$ cat config.mk
export PLATFORM = asap7
export DESIGN_NAME = bcd3_count_ctrl
export DESIGN_NICKNAME = d
export VERILOG_FILES = /design/src/rtl/bcd3_count_ctrl.sv
export SDC_FILE = /design/constraint.sdc
export NUM_CORES = 1
export LEC_CHECK = 0
export BUFFER_PORTS_ARGS = -buffer_cell BUFx2_ASAP7_75t_R
export CORE_MARGIN = 2
export CORE_UTILIZATION = 61
export CORNER = WC
export DETAILED_ROUTE_END_ITERATION = 10
export PLACE_DENSITY = 0.89
export SYNTH_ARGS = -nofsm -noshare
export SYNTH_HDL_FRONTEND = slang
export SYNTH_SLANG_ARGS = --single-unit
$ cat constraint.sdc
# times in ps, capacitances in fF
create_clock -name clk -period 1700 [get_ports clk]
set_input_delay 255 -clock clk [delete_from_list [all_inputs] [get_ports clk]]
set_output_delay 255 -clock clk [all_outputs]
set_load 2 [all_outputs]
$ cat src/rtl/bcd3_count_ctrl.sv
// Run/stop/terminal-count controller for a 3-digit BCD counter; define AUTO_RELOAD_EN for periodic reload mode.
// All strobes registered: first cnt_inc lands DIV cycles after start is sampled; commands act on the next edge, no backpressure.
module bcd3_count_ctrl #(
  parameter int unsigned DIV = 10,
  parameter int unsigned PW  = 16
) (
  input  logic        clk,
  input  logic        rst_n,
  input  logic        start,
  input  logic        stop,
  input  logic        clear,
  input  logic [11:0] target,
  input  logic [3:0]  hun,
  input  logic [3:0]  ten,
  input  logic [3:0]  uni,
  output logic        cnt_inc,
  output logic        cnt_clr,
  output logic        busy,
  output logic        done,
  output logic        wrap
);

  typedef enum logic [1:0] {
    S_IDLE  = 2'd0,
    S_RUN   = 2'd1,
    S_PAUSE = 2'd2,
    S_DONE  = 2'd3
  } state_t;

  localparam logic [PW-1:0] PRESC_MAX = PW'(DIV - 1);

  state_t        state_q, state_d;
  logic [PW-1:0] presc_q, presc_d;
  logic [11:0]   tgt_q, tgt_d;
  logic          cnt_inc_q, cnt_inc_d;
  logic          cnt_clr_q, cnt_clr_d;
  logic          wrap_q, wrap_d;
`ifdef AUTO_RELOAD_EN
  logic          done_q, done_d;
`endif

  logic [11:0] digits;
  logic        digits_bcd;
  logic        match;
  logic        settled;
  logic        tick;

  assign digits     = {hun, ten, uni};
  assign digits_bcd = (hun <= 4'd9) && (ten <= 4'd9) && (uni <= 4'd9);
  assign match      = digits_bcd && (digits == tgt_q);
  // Digits lag an inc/clr strobe by one edge, so only compare once they have settled.
  assign settled    = !cnt_inc_q && !cnt_clr_q;
  assign tick       = (presc_q == PRESC_MAX);

  always_comb begin
    state_d   = state_q;
    presc_d   = presc_q;
    tgt_d     = tgt_q;
    cnt_inc_d = 1'b0;
    cnt_clr_d = 1'b0;
    wrap_d    = 1'b0;
`ifdef AUTO_RELOAD_EN
    done_d    = 1'b0;
`endif
    if (clear) begin
      cnt_clr_d = 1'b1;
      state_d   = S_IDLE;
      presc_d   = '0;
    end else begin
      case (state_q)
        S_IDLE, S_DONE: begin
          if (!stop && start) begin
            tgt_d   = target;
            state_d = S_RUN;
            presc_d = '0;
          end
        end
        S_PAUSE: begin
          if (!stop && start) begin
            state_d = S_RUN;
          end
        end
        S_RUN: begin
          if (stop) begin
            state_d = S_PAUSE;
          end else if (settled && match) begin
`ifdef AUTO_RELOAD_EN
            cnt_clr_d = 1'b1;
            done_d    = 1'b1;
            presc_d   = '0;
`else
            state_d   = S_DONE;
`endif
          end else if (tick) begin
            cnt_inc_d = 1'b1;
            wrap_d    = (digits == 12'h999);
            presc_d   = '0;
          end else begin
            presc_d = presc_q + PW'(1);
          end
        end
        default: state_d = S_IDLE;
      endcase
    end
  end

  always_ff @(posedge clk or negedge rst_n) begin
    if (!rst_n) begin
      state_q   <= S_IDLE;
      presc_q   <= '0;
      tgt_q     <= '0;
      cnt_inc_q <= 1'b0;
      cnt_clr_q <= 1'b0;
      wrap_q    <= 1'b0;
`ifdef AUTO_RELOAD_EN
      done_q    <= 1'b0;
`endif
    end else begin
      state_q   <= state_d;
      presc_q   <= presc_d;
      tgt_q     <= tgt_d;
      cnt_inc_q <= cnt_inc_d;
      cnt_clr_q <= cnt_clr_d;
      wrap_q    <= wrap_d;
`ifdef AUTO_RELOAD_EN
      done_q    <= done_d;
`endif
    end
  end

  assign cnt_inc = cnt_inc_q;
  assign cnt_clr = cnt_clr_q;
  assign wrap    = wrap_q;
  assign busy    = (state_q == S_RUN);
`ifdef AUTO_RELOAD_EN
  assign done    = done_q;
`else
  assign done    = (state_q == S_DONE);
`endif

endmodule

Word-level counts from Yosys, hierarchy flattened
Index checks and enable logic that the tools add are counted.

Bits in registers: 33. Latch bits: 0. RAM bits: 0. Bits in read-only memories: 0. Output and inout port bits: 5. Logic and storage cells: 60. Memories kept: 0.

$add $sub $neg: 1. $mul: 0. Divide/modulo/power cells: 0. Magnitude comparators: 3. Equality and inequality tests: 11. Shift-type cells: 0. Muxes and demuxes: 22. Bitwise logic cells: 1. Reduce and logical (&&, ||, !) cells: 16.

Operators by type and width (count): 2-to-1 mux 16 bit (5); one-hot mux 16 bit (2 select lines) (1); adder 16 x 1 -> 16 bit (second input constant) (1); equality test 16 x 4 -> 1 bit (second input constant) (1); equality test 12 bit (1); equality test 12 bit (second input constant) (1); <= comparator 4 bit (second input constant) (3); 2-to-1 mux 1 bit (11); != test 3 bit (second input constant) (3); 2-to-1 mux 2 bit (4); logical AND 1 bit (6); equality test 2 bit (second input constant) (2); != test 4 x 3 -> 1 bit (second input constant) (1); one-hot mux 2 bit (2 select lines) (1); AND reduction 4 bit (1); logical NOT 1 bit (3); != test 3 x 1 -> 1 bit (second input constant) (1); AND reduction 3 bit (1); nonzero test 3 bit (1); OR reduction 3 bit (1); equality test 2 x 1 -> 1 bit (second input constant) (1); logical NOT 2 bit (1); AND reduction 2 bit (1); OR reduction 2 bit (1); NOT 1 bit (1).

Logic depth before layout (Yosys ltp)
Gate-level depths: netlist of the first run.

Depth after elaboration: 9. Mapped depth: 8.

Worst setup path before layout of the first run
No wires, ideal clock.

Path kind: input to register. From: input uni[0]. To: register presc_q[4]. Library setup time: 33.3 ps. Arrival: 590.8 ps. Required time: 1666.7 ps. Setup slack: 1076.0 ps. Cell stages on the path: 8. Cells stage by stage: OA211x2 > AND5x1 > AND4x1 > OA21x2 > BUFx2 > AO21x1 > AO32x1 > BUFx2.

Longest elaborated chain between the ends: 6. Elaborated cells on any way between the ends: 7. Those cells by class: order compare: 1; eq/ne: 2; reduce/logical: 4.

RTL lines: start: declaration (RTL line 15) `input logic [3:0] uni,`; <= comparator 4 bit (RTL line 49) `assign digits_bcd = (hun <= 4'd9) && (ten <= 4'd9) && (uni <= 4'd9);`; logical AND 1 bit (RTL line 49); logical AND 1 bit (*) (RTL line 50) `assign match = digits_bcd && (digits == tgt_q);`; logical AND 1 bit (*) (RTL line 86) `end else if (settled && match) begin`; != test 3 bit (no line) (*); AND reduction 4 bit (no line) (*); end signal: assignment (RTL line 120) `presc_q <= presc_d;`; end: declaration (RTL line 33) `logic [PW-1:0] presc_q, presc_d;`.

Every way passes the cells marked *; elsewhere a longest branch is shown, timed or not. A chain may end at the register's enable or synchronous reset.

Worst setup path after layout of the first run
From: register presc_q[3]. To: register presc_q[14].

Longest elaborated chain between the ends: 6. Elaborated cells on any way between the ends: 7. Those cells by class: add/sub: 1; eq/ne: 1; mux: 5.

RTL lines: adder 16 x 1 -> 16 bit / equality test 16 x 4 -> 1 bit (equally long branches) (RTL line 99, 53); 2-to-1 mux 16 bit (*) (RTL line 94) `end else if (tick) begin`; 2-to-1 mux 16 bit (*) (RTL line 86); 2-to-1 mux 16 bit (*) (RTL line 84) `if (stop) begin`; one-hot mux 16 bit (2 select lines) (*) (RTL line 70) `case (state_q)`; 2-to-1 mux 16 bit (*) (RTL line 65) `if (clear) begin`.

Every way passes the cells marked *; elsewhere a longest branch is shown, timed or not. The select of a mux whose other input is x is not followed.

==> results.cfg, run 1 <==
[finish]
layout.filler_cells = 253
fin_util = 0.737
antenna-diode-count = 0
syn2layout_area_growth_pct = 15.8
drive_above_1_share = 0.318
num-nets-final = 297

[placement]
place_hpwl_um = 409
place_congestion = 0.566
buffer_ports.inserted = 33

[synth]
ys_top_cells_by_area = DFFASRHQNx1_ASAP7_75t_R, OA21x2_ASAP7_75t_R, NAND2x1_ASAP7_75t_R
synth.cell_area_um2 = 29.4
postSynth.topFlopCell = DFFASRHQNx1_ASAP7_75t_R
synth_largest_type_area_fraction = 0.425
yosys_warnings = 1
ys_top_cells_by_count = DFFASRHQNx1_ASAP7_75t_R, OA21x2_ASAP7_75t_R, NAND2x1_ASAP7_75t_R, INVx1_ASAP7_75t_R, AO21x1_ASAP7_75t_R
post_synth_inst_count = 209
synth_sequential_area_ratio = 0.425
synth_cell_types = 31
netlist.top_cell.by_area = DFFASRHQNx1_ASAP7_75t_R
ys_seq_elements = 33
asyncSetResetFlopFracSynth = 1.00
avgSynthCellArea_um2 = 0.141
count_leader_synth = DFFASRHQNx1_ASAP7_75t_R

[die]
start_util = 0.636
io_pins = 34
die_width_um = 10.9
die_area_um2 = 120
die_h_um = 10.9
num_rows = 25
placeableCoreArea_um2 = 46.3

[power]
power.share.clock = 0.262
internal_power_mw = 0.0251
share_seq_of_total_power = 0.465
net-switching-power_mw = 0.0117
power.ir.vdd_worst_mv = 0.295
power.leakage_nw = 315
cellPowerDensity_nw_per_um2 = 1090
power.share.switching = 0.316
combPwrFrac = 0.273

[timing]
fmax_ghz = 1.75
timing.hold.ws_ps = 107
worst_slew_margin_rel = 0.344
clock-skew-final_ps = 6.83
timing_hold_violations_final = 0
fin_crit_ps = 573
drv_slew = 0
rsz0062_at_grt = no
tightest_slew_ps = 210
setup_viol_count_final = 0
aggregate_negative_setup_slack_ps = 0
layout_worst_path_cycle_share = 0.337

[cts]
clock_sink_count = 33
cts_tree = built
postCtsSetupBuffers = 0
clk_latency_ps = 75
hold_buffer_count_at_cts = 0
cts_repair_resize_count = 0
clock_tree.root_cell = BUFx2_ASAP7_75t_R
cts_max_path_buffers = 2
cts_made_buffers = 5
cts-htree-levels = 2
cts.clk_slew.worst_paths_ps = 44

[grt]
groute.usage.overall = 0.0557
grt_first_pass_wirelength_um = 888
grt_max_degree = 34
global_route_total_overflow = 0
via_count_of_the_first_global_routing_pass = 1955

[worst_setup_path]
cp_cell_sequence = OR4x1, OR3x2, OR4x1, OR4x1, AO21x1, OA211x2
cp_slowest_cell = DFFASRHQNx1_ASAP7_75t_R
timing.setup.critical_path_class = reg -> reg
start_kind = flip-flop
path_common_cell = OR4x1_ASAP7_75t_R
worstPathMaxFanout = 8
critPathArrivalTime_ps = 642
endpoint_kind = flip-flop
cpPeakStageDelay_ps = 125
worstPathRequired_ps = 1770

[routing]
detailroute.wirelength.m3_um = 242
count_of_vias_placed_by_the_detailed_router = 2132
drt_first_pass_iters = 2
routed-wl-m4_um = 54
drt_iter0_markers = 74
antenna_left = 0
drc = 0
m2Wirelength_um = 185
routed_wirelength_um = 528
wire_per_inst_um = 1.67
vias_per_cell = 6.73

[outcome]
status = complete, no violations

[job]
maxCapViolCount = 0

[min_path]
worstHoldPathType = reg -> reg
## placed cells by master, fill, tap and decap left out, types with 2 or more instances in the layout
cell / netlist / final
TIEHIx1_ASAP7_75t_R: 1 / 33
AOI22x1_ASAP7_75t_R: 3 / 3
AND5x1_ASAP7_75t_R: 3 / 3
DFFASRHQNx1_ASAP7_75t_R: 33 / 33
AND4x1_ASAP7_75t_R: 10 / 10
OAI21x1_ASAP7_75t_R: 13 / 13
OA21x2_ASAP7_75t_R: 23 / 23
OR3x1_ASAP7_75t_R: 6 / 6
OR4x1_ASAP7_75t_R: 9 / 9
NOR2x1_ASAP7_75t_R: 10 / 10
OA211x2_ASAP7_75t_R: 2 / 2
INVx1_ASAP7_75t_R: 18 / 18
AO32x1_ASAP7_75t_R: 4 / 4
BUFx2_ASAP7_75t_R: 11 / 39
XOR2x2_ASAP7_75t_R: 3 / 3
AO21x1_ASAP7_75t_R: 14 / 14
AND2x2_ASAP7_75t_R: 4 / 4
AND3x1_ASAP7_75t_R: 2 / 2
NAND2x1_ASAP7_75t_R: 21 / 21
OR2x2_ASAP7_75t_R: 6 / 6
## flip-flops by register name, indices dropped and copies added, names as in the netlist
name	flops
cnt_clr	1
state_q	2
presc_q	16
wrap	1
cnt_inc	1
tgt_q	12
## power by group through the flow
stage,logic (mW),clock network [mW],registers (mW)
after CTS,0.0101,0.00985,0.0173
final,0.0102,0.00974,0.0173
after global placement,0.0100,0,0.0176
after detailed placement,0.0101,0,0.0177
after floorplan,0.00830,0,0.0172
after global routing,0.0107,0.0104,0.0174
## layout make-up
type,instances,area (um2),area share
Tap cell,50,1.46,0.0428
Sequential cell,33,12.5,0.367
Clock buffer,6,0.569,0.0167
Tie cell,33,1.44,0.0423
Multi-Input combinational cell,143,14.9,0.436
Inverter,18,0.787,0.0231
Timing Repair Buffer,34,2.48,0.0727
## final timing paths
check / start / to / slack, ps / cells past startpoint
min in group asynchronous: rst_n / presc_q[3] / 211 / 1
max reg2reg: presc_q[3] / presc_q[14] / 1127 / 6
max: presc_q[3] / presc_q[14] / 1127 / 6
min: tgt_q[3] / tgt_q[3] / 107 / 2
min reg2reg: tgt_q[3] / tgt_q[3] / 107 / 2
max in group asynchronous: rst_n / presc_q[6] / 1437 / 1
## cells by family (layout without fill, tap and decap cells)
group	Yosys count	count (layout)	synth area share
XOR/XNOR	4	4	0.0218
flip-flops	33	33	0.425
buffers and inverters	32	58	0.0688
other	1	33	0.00149
AND/OR/NAND/NOR	74	74	0.236
AO/OA/AOI/OAI	65	65	0.247
## routing by layer
metal	part of all wire	up-vias	global-route usage
M1	-	821	-
M3	0.46	145	0.0994
M6	0	0	0
M4	0.10	27	0.0158
M2	0.35	1139	0.121
M5	0.085	0	0.0377
M7	0	-	0
## worst max-delay path, delay by kind of cell (launching register included)
family | cells | cell delay (ps)
simple gates | 4 | 344
flops | 1 | 125
compound gates | 2 | 95
## stage by stage
step / power [mW] / std cells / cell area (um2) / setup WS, ps
global route: 0.0385 / 317 / 34.1 / 1115
floorplan: 0.0255 / 241 / 30.8 / 1076
finish: 0.0372 / 317 / 34.1 / 1127
global placement: 0.0276 / 311 / 33.5 / 1053
detailed placement: 0.0278 / 311 / 33.5 / 1048
CTS: 0.0372 / 317 / 34.1 / 1131
Note: power is estimated with default switching activity, not from simulation.
==> inputs of run 2 (changes only) <==
--- a/config.mk
+++ b/config.mk
@@ -7,10 +7,10 @@
 export LEC_CHECK = 0
 export BUFFER_PORTS_ARGS = -buffer_cell BUFx2_ASAP7_75t_R
 export CORE_MARGIN = 2
-export CORE_UTILIZATION = 61
+export CORE_UTILIZATION = 57
 export CORNER = WC
 export DETAILED_ROUTE_END_ITERATION = 10
-export PLACE_DENSITY = 0.89
+export PLACE_DENSITY = 0.84
 export SYNTH_ARGS = -nofsm -noshare
 export SYNTH_HDL_FRONTEND = slang
 export SYNTH_SLANG_ARGS = --single-unit
==> constraint.sdc (replaced) <==
# times in ps, capacitances in fF
create_clock -name clk -period 556 [get_ports clk]
set_input_delay 83.4 -clock clk [delete_from_list [all_inputs] [get_ports clk]]
set_output_delay 83.4 -clock clk [all_outputs]
set_load 2 [all_outputs]
==> results.cfg, run 2 (synthesis gave the netlist of run 1 again) <==
[outcome]
status = complete, no violations

[routing]
count_of_vias_placed_by_the_detailed_router = 2201
vias_per_cell = 6.73
drt_iter0_markers = 96
drc = 0
routed_wirelength_um = 569
antenna_left = 0
drt_first_pass_iters = 4
wire_per_inst_um = 1.74

[power]
internal_power_mw = 0.0864
power.share.clock = 0.322
power.ir.vdd_worst_mv = 0.925
share_seq_of_total_power = 0.423
power.leakage_nw = 330
combPwrFrac = 0.255
cellPowerDensity_nw_per_um2 = 3530
power.share.switching = 0.298
net-switching-power_mw = 0.0368

[worst_setup_path]
path_common_cell = OR4x1_ASAP7_75t_R
worstPathMaxFanout = 6
cpPeakStageDelay_ps = 110
endpoint_kind = flip-flop
timing.setup.critical_path_class = reg -> reg
start_kind = flip-flop
cp_cell_sequence = OR4x1, OR3x2, OR4x1, OR4x1, AO21x1, OA211x2
worstPathRequired_ps = 626
critPathArrivalTime_ps = 586
cp_slowest_cell = DFFASRHQNx1_ASAP7_75t_R

[timing]
timing_hold_violations_final = 0
drv_slew = 0
setup_viol_count_final = 0
rsz0062_at_grt = no
fmax_ghz = 1.94
worst_slew_margin_rel = 0.318
fin_crit_ps = 516
clock-skew-final_ps = 6.17
layout_worst_path_cycle_share = 0.928
aggregate_negative_setup_slack_ps = 0
timing.final.ws_setup_ps = 39.8
tightest_slew_ps = 218

[cts]
cts-htree-levels = 2
cts.clk_slew.worst_paths_ps = 45
cts_made_buffers = 5
cts_tree = built
clock_sink_count = 33
clk_latency_ps = 75
cts_max_path_buffers = 2
clock_tree.root_cell = BUFx2_ASAP7_75t_R
hold_buffer_count_at_cts = 0
cts_repair_resize_count = 0
postCtsSetupBuffers = 0

[grt]
via_count_of_the_first_global_routing_pass = 1991
global_route_total_overflow = 0
groute.usage.overall = 0.0568
grt_max_degree = 34
grt_first_pass_wirelength_um = 931

[finish]
syn2layout_area_growth_pct = 18.7
num-nets-final = 303
layout.filler_cells = 262
biggestRegsByFlops = presc_q x16, tgt_q x12, state_q x2
registers.top_by_ff_count = presc_q
layout_commonest_cell = BUFx2_ASAP7_75t_R
largest_reg_flops = 16
antenna-diode-count = 0
drive_above_1_share = 0.338
fin_util = 0.698
commonest_cells_after_routing_fill_and_taps_aside = BUFx2_ASAP7_75t_R, DFFASRHQNx1_ASAP7_75t_R, TIEHIx1_ASAP7_75t_R

[placement]
place_hpwl_um = 439
place_congestion = 0.530
buffer_ports.inserted = 33
placement.setup.worst_slack_ps = 45.9

[die]
die_area_um2 = 125
die_h_um = 11.2
io_pins = 34
num_rows = 26
start_util = 0.588
placeableCoreArea_um2 = 50.0
die_width_um = 11.2

[min_path]
worstHoldPathType = in -> reg

[job]
maxCapViolCount = 0
-- run 2: cell count changes in the layout (fill, tap and decap cells not counted) --
cell and delta:
BUFx2_ASAP7_75t_R +6, BUFx8_ASAP7_75t_R +2
-- run 2: through the flow --
step	power (mW)	cell area (um2)	hold WS [ps]	instances
3_3_place_gp	0.0843	34.0	98.4	319
3_5_place_dp	0.0847	34.0	98.6	319
4_1_cts	0.124	34.9	7.52	327
2_1_floorplan	0.0775	30.8	55.2	241
6_report	0.124	34.9	9.73	327
5_1_grt	0.128	34.9	3.73	327
-- run 2: critical path: cells and delay by family (launching register included) --
family           cells  cell delay, ps
AND/OR/NAND/NOR      4             303
AO/OA/AOI/OAI        2              96
flip-flops           1             110
-- run 2: worst paths after layout --
| check | start | end | slack [ps] | cells past startpoint |
|---|---|---|---|---|
| worst max register to register | presc_q[7] | presc_q[14] | 40 | 6 |
| worst max-delay path | presc_q[7] | presc_q[14] | 40 | 6 |
| max in group asynchronous | rst_n | tgt_q[11] | 461 | 1 |
| worst min register to register | tgt_q[3] | tgt_q[3] | 105 | 2 |
| worst min-delay path | clear | cnt_clr | 10 | 1 |
| min in group asynchronous | rst_n | state_q[1] | 41 | 1 |
-- run 2: routing by layer --
layer | GRT usage | vias to the layer above | part of all wire | wire length [um]
M1 | - | 835 | - | -
M2 | 0.134 | 1183 | 0.37 | 208
M3 | 0.0996 | 157 | 0.45 | 256
M4 | 0.0145 | 26 | 0.11 | 62
M5 | 0.0315 | 0 | 0.072 | 41
M6 | 0 | 0 | 0 | 0
M7 | 0 | - | 0 | 0
-- run 2: cell type report --
type	count	area (um2)	area share
flip-flops and latches	33	12.5	0.358
clock buffers	8	0.919	0.0263
multi-input cells	143	14.9	0.425
tie cells	33	1.44	0.0413
inverters	18	0.787	0.0225
well taps	52	1.52	0.0434
repair buffers	40	2.92	0.0834
-- run 2: power by group through the flow --
stage | Clock, mW | Sequential [mW] | Combinational (mW)
final | 0.0398 | 0.0523 | 0.0315
after global routing | 0.0420 | 0.0527 | 0.0332
after CTS | 0.0403 | 0.0522 | 0.0314
after detailed placement | 0 | 0.0534 | 0.0313
after global placement | 0 | 0.0534 | 0.0310
after floorplan | 0 | 0.0526 | 0.0249
==> inputs of run 3 (changes only) <==
--- a/config.mk
+++ b/config.mk
@@ -6,7 +6,7 @@
 export NUM_CORES = 1
 export LEC_CHECK = 0
 export BUFFER_PORTS_ARGS = -buffer_cell BUFx2_ASAP7_75t_R
-export CORE_MARGIN = 2
+export CORE_MARGIN = 1
 export CORE_UTILIZATION = 57
 export CORNER = WC
 export DETAILED_ROUTE_END_ITERATION = 10
==> results.cfg, run 3 (synthesis gave the netlist of run 1 again) <==
[cts]
postCtsSetupBuffers = 0
cts_tree = built
cts-htree-levels = 2
clk_latency_ps = 76
cts_max_path_buffers = 2
clock_tree.root_cell = BUFx2_ASAP7_75t_R
cts.clk_slew.worst_paths_ps = 47
clock_sink_count = 33
hold_buffer_count_at_cts = 0
cts_repair_resize_count = 0
cts_made_buffers = 5

[worst_setup_path]
endpoint_kind = flip-flop
cp-endpoint = presc_q[14]
r2r_end = presc_q[14]
worstPathMaxFanout = 6
cp_cell_sequence = OR4x1, OR3x2, OR4x1, OR4x1, AO21x1, OA211x2
start_kind = flip-flop
worst_reg2reg_setup_slack_ps = 43
path_common_cell = OR4x1_ASAP7_75t_R
critPathArrivalTime_ps = 590
worstPathRequired_ps = 634
regToRegStartpoint = presc_q[3]
cp_slowest_cell = DFFASRHQNx1_ASAP7_75t_R
cp-startpoint = presc_q[3]
timing.setup.critical_path_class = reg -> reg
cpPeakStageDelay_ps = 122
timing.reg2reg.worst_path_depth = 6

[finish]
drive_above_1_share = 0.338
biggestRegsByFlops = presc_q x16, tgt_q x12, state_q x2
syn2layout_area_growth_pct = 17.9
layout_commonest_cell = BUFx2_ASAP7_75t_R
registers.top_by_ff_count = presc_q
largest_reg_flops = 16
multi_input_comb_area_um2 = 14.9
layout.area.seq_um2 = 12.5
antenna-diode-count = 0
layout.filler_cells = 265
commonest_cells_after_routing_fill_and_taps_aside = BUFx2_ASAP7_75t_R, DFFASRHQNx1_ASAP7_75t_R, TIEHIx1_ASAP7_75t_R
num-nets-final = 303

[placement]
buffer_ports.inserted = 33
place_hpwl_um = 389
place_congestion = 0.533

[routing]
wire_per_inst_um = 1.58
vias_per_cell = 6.54
count_of_vias_placed_by_the_detailed_router = 2138
drc = 0
routed_wirelength_um = 517
drt_first_pass_iters = 3
drt_iter0_markers = 57
antenna_left = 0

[timing]
timing.hold.ws_ps = 8.50
drv_slew = 0
fmax_ghz = 1.95
timing_hold_violations_final = 0
tightest_slew_ps = 219
layout_worst_path_cycle_share = 0.922
worst_slew_margin_rel = 0.315
clock-skew-final_ps = 7.48
aggregate_negative_setup_slack_ps = 0
fin_crit_ps = 513
rsz0062_at_grt = no
setup_viol_count_final = 0

[power]
power.ir.vdd_worst_mv = 0.854
share_seq_of_total_power = 0.453
internal_power_mw = 0.0778
net-switching-power_mw = 0.0370
power.share.switching = 0.322
power.leakage_nw = 324
cellPowerDensity_nw_per_um2 = 3320
combPwrFrac = 0.274
power.share.clock = 0.273

[die]
die_h_um = 9.19
io_pins = 34
placeableCoreArea_um2 = 50.0
num_rows = 26
start_util = 0.588
die_width_um = 9.19
die_area_um2 = 84.4

[grt]
global_route_total_overflow = 0
via_count_of_the_first_global_routing_pass = 2025
grt_max_degree = 34
groute.usage.overall = 0.0795
grt_first_pass_wirelength_um = 879

[min_path]
worstHoldPathType = in -> reg

[job]
maxCapViolCount = 0

[outcome]
status = complete, no violations
-- run 3: area by class of cell --
type,instances,area share
multi-input combinational,143,0.428
inverter,18,0.0227
clock buffer,7,0.0176
tie,33,0.0416
clock inverter,1,0.00210
tap,52,0.0437
sequential,33,0.360
timing repair buffer,40,0.0840
-- run 3: how the worst min path moves through the flow --
stage / start / end / depth (start not counted)
5_1_grt: clear / cnt_clr / 1
3_3_place_gp: clear / cnt_clr / 1
2_1_floorplan: rst_n / cnt_clr / 0
4_1_cts: clear / cnt_clr / 1
3_5_place_dp: clear / cnt_clr / 1
6_report: clear / cnt_clr / 1
-- run 3: critical path: cells and delay by family (launching register included) --
kind	cells	cell delay, ps
AOI/OAI and AO/OA	2	96
DFF	1	122
and+or+nand+nor	4	295
-- run 3: routing by layer --
metal | wire, um | GRT usage | up-vias | part of all wire
M6 | 0 | 0 | 0 | 0
M4 | 48 | 0.0206 | 27 | 0.093
M1 | - | - | 835 | -
M2 | 197 | 0.187 | 1134 | 0.38
M5 | 29 | 0.0400 | 0 | 0.056
M7 | 0 | 0 | - | 0
M3 | 242 | 0.144 | 142 | 0.47
-- run 3: power groups by stage --
stage	logic, mW	registers, mW	clock network, mW
finish	0.0316	0.0521	0.0314
global route	0.0332	0.0527	0.0337
detailed placement	0.0313	0.0534	0
floorplan	0.0249	0.0526	0
CTS	0.0314	0.0521	0.0323
global placement	0.0311	0.0533	0
-- run 3: through the flow --
step,cells,power (mW),setup WS (ps),instance area (um2),util
detailed placement,319,0.0847,46.9,34.0,0.680
CTS,327,0.116,45.0,34.7,0.694
global placement,319,0.0844,51.0,34.0,0.680
floorplan,241,0.0775,4.78,30.8,-
finish,327,0.115,43.1,34.7,0.694
global route,327,0.120,33.3,34.7,0.694
